### src/rtl/target_power_sequencer_if.sv
// Control and status bundle between the register block and the target power sequencer.
interface target_power_sequencer_if;
  logic       pwr_on_req;
  logic       fault_i;
  logic       fault_clear;
  logic       target_npower;
  logic       target_highz;
  logic [2:0] pwr_state;
  logic       fault_latched;

  modport master (
    output pwr_on_req, fault_i, fault_clear,
    input  target_npower, target_highz, pwr_state, fault_latched
  );

  modport slave (
    input  pwr_on_req, fault_i, fault_clear,
    output target_npower, target_highz, pwr_state, fault_latched
  );
endinterface

### src/rtl/target_power_sequencer.sv
// Target supply sequencer: optional PWM soft-start, IO settle hold, overcurrent latch.
// Soft-start ramp is built only when TARGET_PWR_SOFTSTART_EN is defined.
//
// state  | meaning
// OFF    | supply off, IO tri-stated, waiting for a power request
// RAMP   | soft-start: 16 duty steps, low time grows 1/16 .. 16/16 per step
// SETTLE | supply fully on, IO still tri-stated while the target settles
// ON     | supply on, IO released
// FAULT  | overcurrent latched, supply off until cleared with the fault gone
module target_power_sequencer #(
  parameter int unsigned STEP_PERIODS  = 4,
  parameter int unsigned SETTLE_CYCLES = 4096
) (
  input  logic                     clk_usb,
  input  logic                     reset_i,
  target_power_sequencer_if.slave  bus
);

`ifdef TARGET_PWR_SOFTSTART_EN
  typedef enum logic [2:0] {
    ST_OFF    = 3'd0,
    ST_RAMP   = 3'd1,
    ST_SETTLE = 3'd2,
    ST_ON     = 3'd3,
    ST_FAULT  = 3'd4
  } state_t;
`else
  typedef enum logic [2:0] {
    ST_OFF    = 3'd0,
    ST_SETTLE = 3'd2,
    ST_ON     = 3'd3,
    ST_FAULT  = 3'd4
  } state_t;
`endif

  localparam logic [15:0] SETTLE_LOAD = 16'(SETTLE_CYCLES);

  if (STEP_PERIODS < 1 || STEP_PERIODS > 255 ||
      SETTLE_CYCLES < 1 || SETTLE_CYCLES > 65535) begin : g_param_out_of_range
  end

  state_t      state;
  logic        npower;
  logic        highz;
  logic        latched;
  logic        sync1;
  logic        flt;
  logic [15:0] settle_cnt;
  logic        active;

  always_comb begin
    active = 1'b0;
    case (state)
`ifdef TARGET_PWR_SOFTSTART_EN
      ST_RAMP,
`endif
      ST_SETTLE, ST_ON: active = 1'b1;
      default:          active = 1'b0;
    endcase
  end

`ifdef TARGET_PWR_SOFTSTART_EN
  localparam logic [7:0] STEP_M1 = 8'(STEP_PERIODS - 1);

  logic [3:0] pwm_pos;
  logic [3:0] step;
  logic [7:0] period_left;
  logic       pos_wrap;
  logic       step_done;
  logic       ramp_done;
  logic [3:0] nxt_pos;
  logic [3:0] nxt_step;
  logic [7:0] nxt_period;
  logic       nxt_low;

  // Position of the next RAMP cycle; the drive is registered one cycle ahead.
  always_comb begin
    pos_wrap   = (pwm_pos == 4'd15);
    step_done  = pos_wrap && (period_left == 8'd0);
    ramp_done  = step_done && (step == 4'd15);
    nxt_pos    = pwm_pos + 4'd1;
    nxt_step   = step_done ? step + 4'd1 : step;
    nxt_period = period_left;
    if (pos_wrap) nxt_period = (period_left == 8'd0) ? STEP_M1 : period_left - 8'd1;
    nxt_low    = (nxt_pos <= nxt_step);
  end
`endif

  always_ff @(posedge clk_usb or posedge reset_i) begin
    if (reset_i) begin
      state      <= ST_OFF;
      npower     <= 1'b1;
      highz      <= 1'b1;
      latched    <= 1'b0;
      sync1      <= 1'b0;
      flt        <= 1'b0;
      settle_cnt <= 16'd0;
`ifdef TARGET_PWR_SOFTSTART_EN
      pwm_pos     <= 4'd0;
      step        <= 4'd0;
      period_left <= 8'd0;
`endif
    end else begin
      sync1 <= bus.fault_i;
      flt   <= sync1;
      if (active && flt) begin
        state      <= ST_FAULT;
        npower     <= 1'b1;
        highz      <= 1'b1;
        latched    <= 1'b1;
        settle_cnt <= 16'd0;
`ifdef TARGET_PWR_SOFTSTART_EN
        pwm_pos     <= 4'd0;
        step        <= 4'd0;
        period_left <= 8'd0;
`endif
      end else if ((active && !bus.pwr_on_req) ||
                   (state == ST_FAULT && bus.fault_clear && !flt)) begin
        state      <= ST_OFF;
        npower     <= 1'b1;
        highz      <= 1'b1;
        latched    <= 1'b0;
        settle_cnt <= 16'd0;
`ifdef TARGET_PWR_SOFTSTART_EN
        pwm_pos     <= 4'd0;
        step        <= 4'd0;
        period_left <= 8'd0;
`endif
      end else begin
        case (state)
          ST_OFF: begin
            if (bus.pwr_on_req && !flt) begin
              npower <= 1'b0;
`ifdef TARGET_PWR_SOFTSTART_EN
              state       <= ST_RAMP;
              pwm_pos     <= 4'd0;
              step        <= 4'd0;
              period_left <= STEP_M1;
`else
              state      <= ST_SETTLE;
              settle_cnt <= SETTLE_LOAD;
`endif
            end
          end
`ifdef TARGET_PWR_SOFTSTART_EN
          ST_RAMP: begin
            if (ramp_done) begin
              state       <= ST_SETTLE;
              npower      <= 1'b0;
              settle_cnt  <= SETTLE_LOAD;
              pwm_pos     <= 4'd0;
              step        <= 4'd0;
              period_left <= 8'd0;
            end else begin
              pwm_pos     <= nxt_pos;
              step        <= nxt_step;
              period_left <= nxt_period;
              npower      <= !nxt_low;
            end
          end
`endif
          ST_SETTLE: begin
            if (settle_cnt == 16'd1) begin
              state      <= ST_ON;
              highz      <= 1'b0;
              settle_cnt <= 16'd0;
            end else begin
              settle_cnt <= settle_cnt - 16'd1;
            end
          end
          ST_ON:    state <= ST_ON;
          ST_FAULT: state <= ST_FAULT;
          default: begin
            // Unused codes (and RAMP when soft-start is not built) fall back to OFF.
            state      <= ST_OFF;
            npower     <= 1'b1;
            highz      <= 1'b1;
            latched    <= 1'b0;
            settle_cnt <= 16'd0;
          end
        endcase
      end
    end
  end

  assign bus.target_npower = npower;
  assign bus.target_highz  = highz;
  assign bus.pwr_state     = state;
  assign bus.fault_latched = latched;

endmodule
### src/flat_wrapper.sv
// flat-port wrapper written by rule: the top's interface ports become plain ports
module target_power_sequencer_flat 
#(
  parameter int unsigned STEP_PERIODS  = 4,
  parameter int unsigned SETTLE_CYCLES = 4096
)
  (clk_usb, reset_i, bus_pwr_on_req, bus_fault_i, bus_fault_clear, bus_target_npower, bus_target_highz, bus_pwr_state, bus_fault_latched);
  target_power_sequencer_if bus_i ();
  input  logic clk_usb;
  input  logic reset_i;
  input wire logic [$bits(bus_i.pwr_on_req)-1:0] bus_pwr_on_req;
  input wire logic [$bits(bus_i.fault_i)-1:0] bus_fault_i;
  input wire logic [$bits(bus_i.fault_clear)-1:0] bus_fault_clear;
  output wire logic [$bits(bus_i.target_npower)-1:0] bus_target_npower;
  output wire logic [$bits(bus_i.target_highz)-1:0] bus_target_highz;
  output wire logic [$bits(bus_i.pwr_state)-1:0] bus_pwr_state;
  output wire logic [$bits(bus_i.fault_latched)-1:0] bus_fault_latched;
  assign bus_i.pwr_on_req = bus_pwr_on_req;
  assign bus_i.fault_i = bus_fault_i;
  assign bus_i.fault_clear = bus_fault_clear;
  assign bus_target_npower = bus_i.target_npower;
  assign bus_target_highz = bus_i.target_highz;
  assign bus_pwr_state = bus_i.pwr_state;
  assign bus_fault_latched = bus_i.fault_latched;
  target_power_sequencer #(.STEP_PERIODS(STEP_PERIODS), .SETTLE_CYCLES(SETTLE_CYCLES)) u_core (.clk_usb(clk_usb), .reset_i(reset_i), .bus(bus_i));
endmodule
### config.mk
export PLATFORM = asap7
export DESIGN_NAME = target_power_sequencer_flat
export DESIGN_NICKNAME = d
export VERILOG_FILES = /design/src/rtl/target_power_sequencer_if.sv /design/src/rtl/target_power_sequencer.sv /design/src/flat_wrapper.sv
export SDC_FILE = /design/constraint.sdc
export NUM_CORES = 1
export LEC_CHECK = 0
export BUFFER_PORTS_ARGS = -buffer_cell BUFx2_ASAP7_75t_R
export CELL_PAD_IN_SITES_DETAIL_PLACEMENT = 2
export CELL_PAD_IN_SITES_GLOBAL_PLACEMENT = 2
export CORE_MARGIN = 1.5
export CORE_UTILIZATION = 37
export CORNER = BC
export CTS_CLUSTER_SIZE = 40
export DETAILED_ROUTE_END_ITERATION = 16
export PLACE_DENSITY_LB_ADDON = 0.1
export SLEW_MARGIN = 20
export SYNTH_ARGS = -nofsm -noshare
export SYNTH_HDL_FRONTEND = slang
export SYNTH_SLANG_ARGS = --single-unit
### constraint.sdc
# times in ps, capacitances in fF
create_clock -name clk_usb -period 175 [get_ports clk_usb]
set_input_delay 26.25 -clock clk_usb [delete_from_list [all_inputs] [get_ports clk_usb]]
set_output_delay 26.25 -clock clk_usb [all_outputs]
set_load 2 [all_outputs]
==> metrics.md, run 1 <==
| Metric | Value |
|---|---|
| # DRC | `0` |
| Most common cell after layout, fill and taps aside | `BUFx3` |
| CP peak stage delay | `58 ps` |
| Sequential fraction of the synthesis area | `45.02%` |
| Maxcap violations | `0` |
| Layout Nets | `231` |
| Mapped Area | `20.21 µm²` |
| Core ar. | `51.55 µm²` |
| CTS root buf | `BUFx2` |
| Hold Violations, Final | `0` |
| Fmax | `5224 MHz` |
| #FFs+latches synth | `24` |
| Final Skew | `3.974 ps` |
| Die H | `10.39 µm` |
| Max Slew Vio Count | `0` |
| Die W | `10.39 µm` |
| Critical path peak fanout | `9` |
| Mapped Cells | `140` |
| Hold WS | `1.314 ps` |
| Initial DRT Pass Iterations | `2` |
| Site Rows | `26` |
| Final period util | `109.4%` |
| Leakage | `16.37 nW` |
| Cell variety after synth | `30` |
| Sink Count | `24` |
| Final ANT Viol Nets | `0` |
| Top Family by Delay on Critical Path | `simple AND/OR/NAND/NOR gates` |
| Worst path cell trace | `NAND2x1, OA22x2, OA21x2, NAND2x2, AND3x2` |
| Register area | `9.098 µm²` |
| Slowest cell on crit path | `DFFASRHQNx1` |
| Min Tclk post-route | `191.4 ps` |
| Yosys warnings | `1` |
| H-Tree Depth | `1` |
| Pre-CTS setup slack | `-11.95 ps` |
| Area delta synth->final | `39.25%` |
| Hold Path Class | `in2async` |
| CP endpoint kind | `flip-flop` |
| CTS buffer count | `3` |
| Global-route wire length before repair | `852 µm` |
| CP required | `202 ps` |
| Predominant post-synthesis flop cell | `DFFASRHQNx1` |
| Detail-routed net length per standard cell | `1.996 µm` |
| IO buf count | `10` |
| Clock transition at path regs | `32 ps` |
| Diode count | `0` |
| Final worst slack | `-16.42 ps` |
| CTS Buffer Depth | `2` |
| Initial DRC Count | `36` |
| Startpoint Class | `flip-flop` |
| Overflow after GRT | `0` |
| Pwr/cell area | `39930 mW/mm²` |
| Total die area | `108.0 µm²` |
| Worst-Skew Late Latency | `38 ps` |
| RePlAce Congestion | `0.5521` |
| Vias per inst | `6.227` |
| Max-slew headroom | `73.81%` |
| Share of layout cells above drive strength 1 | `45.78%` |
| Hpwl dp | `402 µm` |
| Drt total wl | `553 µm` |
| Starting density of the core | `39.20%` |
| Status | `finished, violations left` |
| Largest net degree at the start of global routing | `14` |
| Multi-input logic area | `9.856 µm²` |
| IO Pins | `11` |
| Post-synth ARST share | `100.0%` |
| Worst path bufs/invs | `0` |
| Synth Area per Inst | `0.1443 µm²` |
| Total global-route track usage | `6.052%` |
| Worst Tran Pin Value | `83.80 ps` |
| Commonest non-fill, non-tap cells in the layout | `BUFx3 (48), DFFASRHQNx1 (24), TIEHIx1 (24)` |
| Failing checks | `negative setup slack` |
| Setup violators final | `19` |
| Max VDD drop | `5.747 mV` |
| Crit Path Category | `reg2reg` |
| Final core utilization | `54.58%` |
| RSZ-0062 raised after global routing | `true` |
| Vias | `1725` |
| Critical path arrival | `218 ps` |
| Vias in the first global route | `1706` |
| Fillers | `373` |
| CTS tree | `done` |
-- flip-flops by register name, indices dropped and copies added, names as in the netlist --
register	count
u_core.flt	1
u_core.settle_cnt	16
u_core.bus.pwr_state	3
u_core.sync1	1
u_core.bus.target_npower	1
u_core.bus.target_highz	1
u_core.bus.fault_latched	1
-- final cells by class --
cell class | count | share of cell area (%)
clock buffers | 4 | 1.399
inverters | 19 | 3.057
multi-input cells | 92 | 35.03
tie cells | 24 | 3.731
repair buffers | 62 | 19.07
flip-flops and latches | 24 | 32.33
well taps | 52 | 5.389
-- kinds of logic (layout without fill, tap and decap cells) --
group,after synthesis,count (layout),share of synthesized area (%)
DFF,24,24,45.02
buffers and inverters,23,85,6.349
AOI/OAI and AO/OA,45,45,24.96
other,1,24,0.2165
xor gates and xnor gates,2,2,1.659
and+or+nand+nor,45,45,21.79
-- synth_stat cells (2+ instances only) --
cell type / number / area, µm²
DFFASRHQNx1: 24 / 9.098
INVx1: 19 / 0.8311
AND3x1: 10 / 0.8748
OAI21x1: 10 / 1.166
OA21x2: 9 / 0.9185
AO21x1: 7 / 0.6124
AND2x2: 6 / 0.5249
NAND2x1: 6 / 0.5249
AND4x2: 5 / 0.5832
OA211x2: 5 / 0.5832
AO32x1: 4 / 0.4666
AOI21x1: 4 / 0.4666
OR3x1: 4 / 0.3499
OAI22x1: 3 / 0.4374
OR2x2: 3 / 0.2624
AND4x1: 2 / 0.2041
AND5x1: 2 / 0.2333
BUFx6f: 2 / 0.2916
NAND3x1: 2 / 0.3208
NOR2x1: 2 / 0.1750
OA22x2: 2 / 0.2916
-- stage by stage --
stage | std cells | total power (W) | setup TNS [ps] | area (µm²)
after floorplan | 163 | 0.0007696 | -74.72 | 21.21
after global placement | 257 | 0.0009478 | -80.28 | 26.27
after detailed placement | 257 | 0.0009657 | -123.0 | 26.27
after CTS | 271 | 0.001091 | -138.4 | 27.51
after global routing | 277 | 0.001159 | -270.0 | 28.14
final | 277 | 0.001124 | -228.6 | 28.14
-- repair_timing --
action | CTS | global route
hold buffers | 2 | 0
resized for setup | 0 | 4
pin swaps | 13 | 4
setup buffers | 8 | 6
setup endpoints to repair | 19 | 22
endpoints found under the hold margin | 1 | 0
-- power breakdown --
group	total, W	switching (W)	internal (W)
logic	0.000719	0.000348	0.000371
clock network	0.000114	0.0000650	0.0000493
registers	0.000291	0.0000411	0.000250
total	0.00112	0.000454	0.000670
-- final timing paths --
kind                                         start  slack (ps)  cells after the start                       to
max in group asynchronous                  reset_i         117                      3     u_core.settle_cnt[0]
hold / removal                             reset_i           1                      2  u_core.bus.pwr_state[2]
setup / recovery           u_core.bus.pwr_state[1]         -16                      5    u_core.settle_cnt[10]
setup reg to reg           u_core.bus.pwr_state[1]         -16                      5    u_core.settle_cnt[10]
hold reg to reg                       u_core.sync1          32                      1               u_core.flt
min in group clk_usb                   bus_fault_i           8                      3             u_core.sync1
-- per-layer routing --
layer / wire, µm / share of wire, % / vias up / track usage (%)
M5: 10 / 1.8 / 0 / 1.261
M4: 21 / 3.8 / 11 / 1.035
M6: 0 / 0 / 0 / 0
M3: 306 / 55 / 67 / 13.94
M2: 215 / 39 / 1006 / 12.56
M7: 0 / 0 / - / 0
M1: - / - / 641 / -
Power figures use the tool's default switching activity.
==> run 2, diff against run 1 <==
--- a/config.mk
+++ b/config.mk
@@ -14,7 +14,8 @@
 export CTS_CLUSTER_SIZE = 40
 export DETAILED_ROUTE_END_ITERATION = 16
 export PLACE_DENSITY_LB_ADDON = 0.1
-export SLEW_MARGIN = 20
+export SETUP_SLACK_MARGIN = 2.0
+export SLEW_MARGIN = 30
 export SYNTH_ARGS = -nofsm -noshare
 export SYNTH_HDL_FRONTEND = slang
 export SYNTH_SLANG_ARGS = --single-unit
==> run 2 against run 1 <==
  * The flow still finishes with violations (negative setup slack)
  * Via count up 0.70%
  * Clock power decreased by 16%
  * Power up 0.73%
  * Setup slack improved by 2.5 ps
  * Count of clock-buffer cells in the layout shrank 1
  * Clock skew down 0.44 ps
  * Critical endpoint is now u_core.settle_cnt[5]
==> metrics.md, run 2 (synthesis results as in run 1) <==
| Metric | Value |
|---|---|
| Vias | `1737 (+0.70%)` |
| Die H | `10.39 µm (unchanged)` |
| Post-place instance area | `26.27 µm² (unchanged)` |
| Worst path cell trace | `BUFx3, OR4x1, AO21x2, BUFx6f, OA21x2, OAI22x1` |
| Final period util | `107.9% (-1.5 points)` |
| Hold endpoint | `u_core.sync1` |
| Total global-route track usage | `5.740% (-0.31 points)` |
| Worst hold path stage count | `3` |
| Core ar. | `51.55 µm² (unchanged)` |
| Final Skew | `3.536 ps (-0.4383 ps)` |
| Critical path peak fanout | `8 (-1)` |
| Detail-routed net length per standard cell | `1.968 µm (-1.4%)` |
| Slowest cell on crit path | `DFFASRHQNx1` |
| Area delta synth->final | `40.55%` |
| Starting density of the core | `39.20% (unchanged)` |
| Pwr/cell area | `39850 mW/mm² (-0.20%)` |
| CP endpoint kind | `flip-flop` |
| Hold Violations, Final | `0 (unchanged)` |
| CP required | `202 ps (about the same)` |
| Diode count | `0 (unchanged)` |
| Reg2Reg Setup Slack | `-14 ps (+3 ps)` |
| Startpoint Class | `flip-flop` |
| RePlAce Congestion | `0.5487 (-0.62%)` |
| Failing checks | `negative setup slack` |
| Initial DRT Pass Iterations | `2 (unchanged)` |
| Setup TNS | `-182.3 ps (+46.27 ps)` |
| RSZ-0062 raised after global routing | `true` |
| Max Slew Vio Count | `0 (unchanged)` |
| CTS root buf | `BUFx2` |
| Sink Count | `24 (unchanged)` |
| Initial DRC Count | `28 (-22%)` |
| Layout Nets | `234 (+1.3%)` |
| Die W | `10.39 µm (unchanged)` |
| Top reg by flops | `u_core.settle_cnt` |
| Min Tclk post-route | `188.9 ps (-2.546 ps)` |
| IO buf count | `10 (unchanged)` |
| Leakage | `16.56 nW (+1.2%)` |
| Flip-flop count of the largest register after layout | `16 (unchanged)` |
| IO Pins | `11 (unchanged)` |
| Maxcap violations | `0 (unchanged)` |
| Overflow after GRT | `0 (unchanged)` |
| Final ANT Viol Nets | `0 (unchanged)` |
| Site Rows | `26 (unchanged)` |
| Status | `finished, violations left` |
| Hold WS | `8.348 ps (+7.034 ps)` |
| Crit Path Category | `reg2reg` |
| Final worst slack | `-13.87 ps (+2.546 ps)` |
| Worst r2r src | `u_core.bus.pwr_state[1]` |
| Drt total wl | `551 µm (-0.36%)` |
| Vias in the first global route | `1700 (-0.35%)` |
| Share of layout cells above drive strength 1 | `45.61% (-0.16 points)` |
| M4 routed WL | `24 µm (+14%)` |
| Clock transition at path regs | `33 ps (about the same)` |
| # DRC | `0 (unchanged)` |
| Hpwl dp | `381.7 µm (-5.0%)` |
| Largest net degree at the start of global routing | `15 (+1)` |
| Critical path arrival | `216 ps (-2 ps)` |
| Max-slew headroom | `74.48% (+0.67 points)` |
| Worst R2R Path Depth | `6 (+1)` |
| Vias per inst | `6.204 (-0.38%)` |
| Register area | `9.098 µm² (unchanged)` |
| M3 wire length | `303 µm (-0.98%)` |
| Max VDD drop | `5.851 mV (+1.8%)` |
| Fin area | `28.40 µm² (+0.93%)` |
| Global-route wire length before repair | `810 µm (-4.9%)` |
| M2 wire length | `215 µm (unchanged)` |
| CTS tree | `done` |
| Most common cell after layout, fill and taps aside | `BUFx3` |
| Multi-input logic area | `9.944 µm² (+0.89%)` |
| Fmax | `5295 MHz (+1.3%)` |
| Total design power | `0.001132 W (+0.73%)` |
| CP peak stage delay | `56 ps (-2 ps)` |
| CTS buffer count | `3 (unchanged)` |
| Total die area | `108.0 µm² (unchanged)` |
| H-Tree Depth | `1 (unchanged)` |
| Hold Path Class | `in2reg` |
| Setup violators final | `18 (-1)` |
| Worst-Skew Late Latency | `38 ps (about the same)` |
| Fillers | `368 (-1.3%)` |
| Worst Tran Pin Value | `81.67 ps (-2.129 ps)` |
| Hold Crit Start | `bus_fault_i` |
| Critical R2R Capture | `u_core.settle_cnt[5]` |
| CTS Buffer Depth | `2 (unchanged)` |
| Commonest non-fill, non-tap cells in the layout | `BUFx3 (48), DFFASRHQNx1 (24), TIEHIx1 (24)` |
## run 2: changes by cell type in the layout (fill, tap and decap cells not counted)
cell and change:
BUFx6f +2, BUFx8 -1, INVx1 +1, INVx2 -1, INVx3 +1, NAND2x1 +1
## run 2: worst max path at each step
stage	startpoint	endpoint	slack, ps	cells past startpoint
floorplan	u_core.settle_cnt[0]	u_core.settle_cnt[10]	-11	6
global placement	u_core.bus.pwr_state[1]	u_core.settle_cnt[10]	-9	5
detailed placement	u_core.bus.pwr_state[0]	u_core.settle_cnt[10]	-13	5
CTS	u_core.flt	u_core.settle_cnt[5]	-12	6
global route	u_core.bus.pwr_state[1]	u_core.settle_cnt[5]	-18	6
finish	u_core.bus.pwr_state[1]	u_core.settle_cnt[5]	-14	6
## run 2: timing repair
item,in CTS,in global routing
hold buffers,3,0
cloned,0,1
resized for setup,4,5
endpoints found under the hold margin,7,0
pin swaps,17,7
setup endpoints to repair,21,22
setup buffers,8,8
## run 2: final cells by class
class                           count  share of cell area, %
Clock buffer                        3                 0.7700
Clock inverter                      1                 0.2567
Inverter                           19                  2.977
Multi-Input combinational cell     93                  35.01
Sequential cell                    24                  32.03
Tap cell                           52                  5.339
Tie cell                           24                  3.696
Timing Repair Buffer               64                  19.92
## run 2: metal layers
layer	global-route usage, %	vias up	share of wire (%)
M7	0	-	0
M6	0	0	0
M5	1.108	0	1.5
M4	1.294	12	4.4
M3	13.09	72	55
M2	11.86	1004	39
M1	-	649	-
## run 2: critical path: cells and delay by family (launching register included)
family / cells / cell delay [ps]
and+or+nand+nor: 1 / 24
buffers and inverters: 2 / 39
DFF: 1 / 56
AOI/OAI and AO/OA: 3 / 57
## run 2: report_power, final
group | internal, W | leakage [nW] | switching [W]
registers | 0.000250 | 2.60 | 0.0000423
clock network | 0.0000270 | 0.179 | 0.0000687
logic | 0.000394 | 13.8 | 0.000350
## run 2: metrics by stage
stage	std cells	utilization, %	worst slack [ps]
4_1_cts	272	53.51	-12.11
6_report	280	55.09	-13.87
5_1_grt	280	55.09	-17.57
3_3_place_gp	257	50.96	-8.978
2_1_floorplan	163	-	-11.05
3_5_place_dp	257	50.96	-12.95
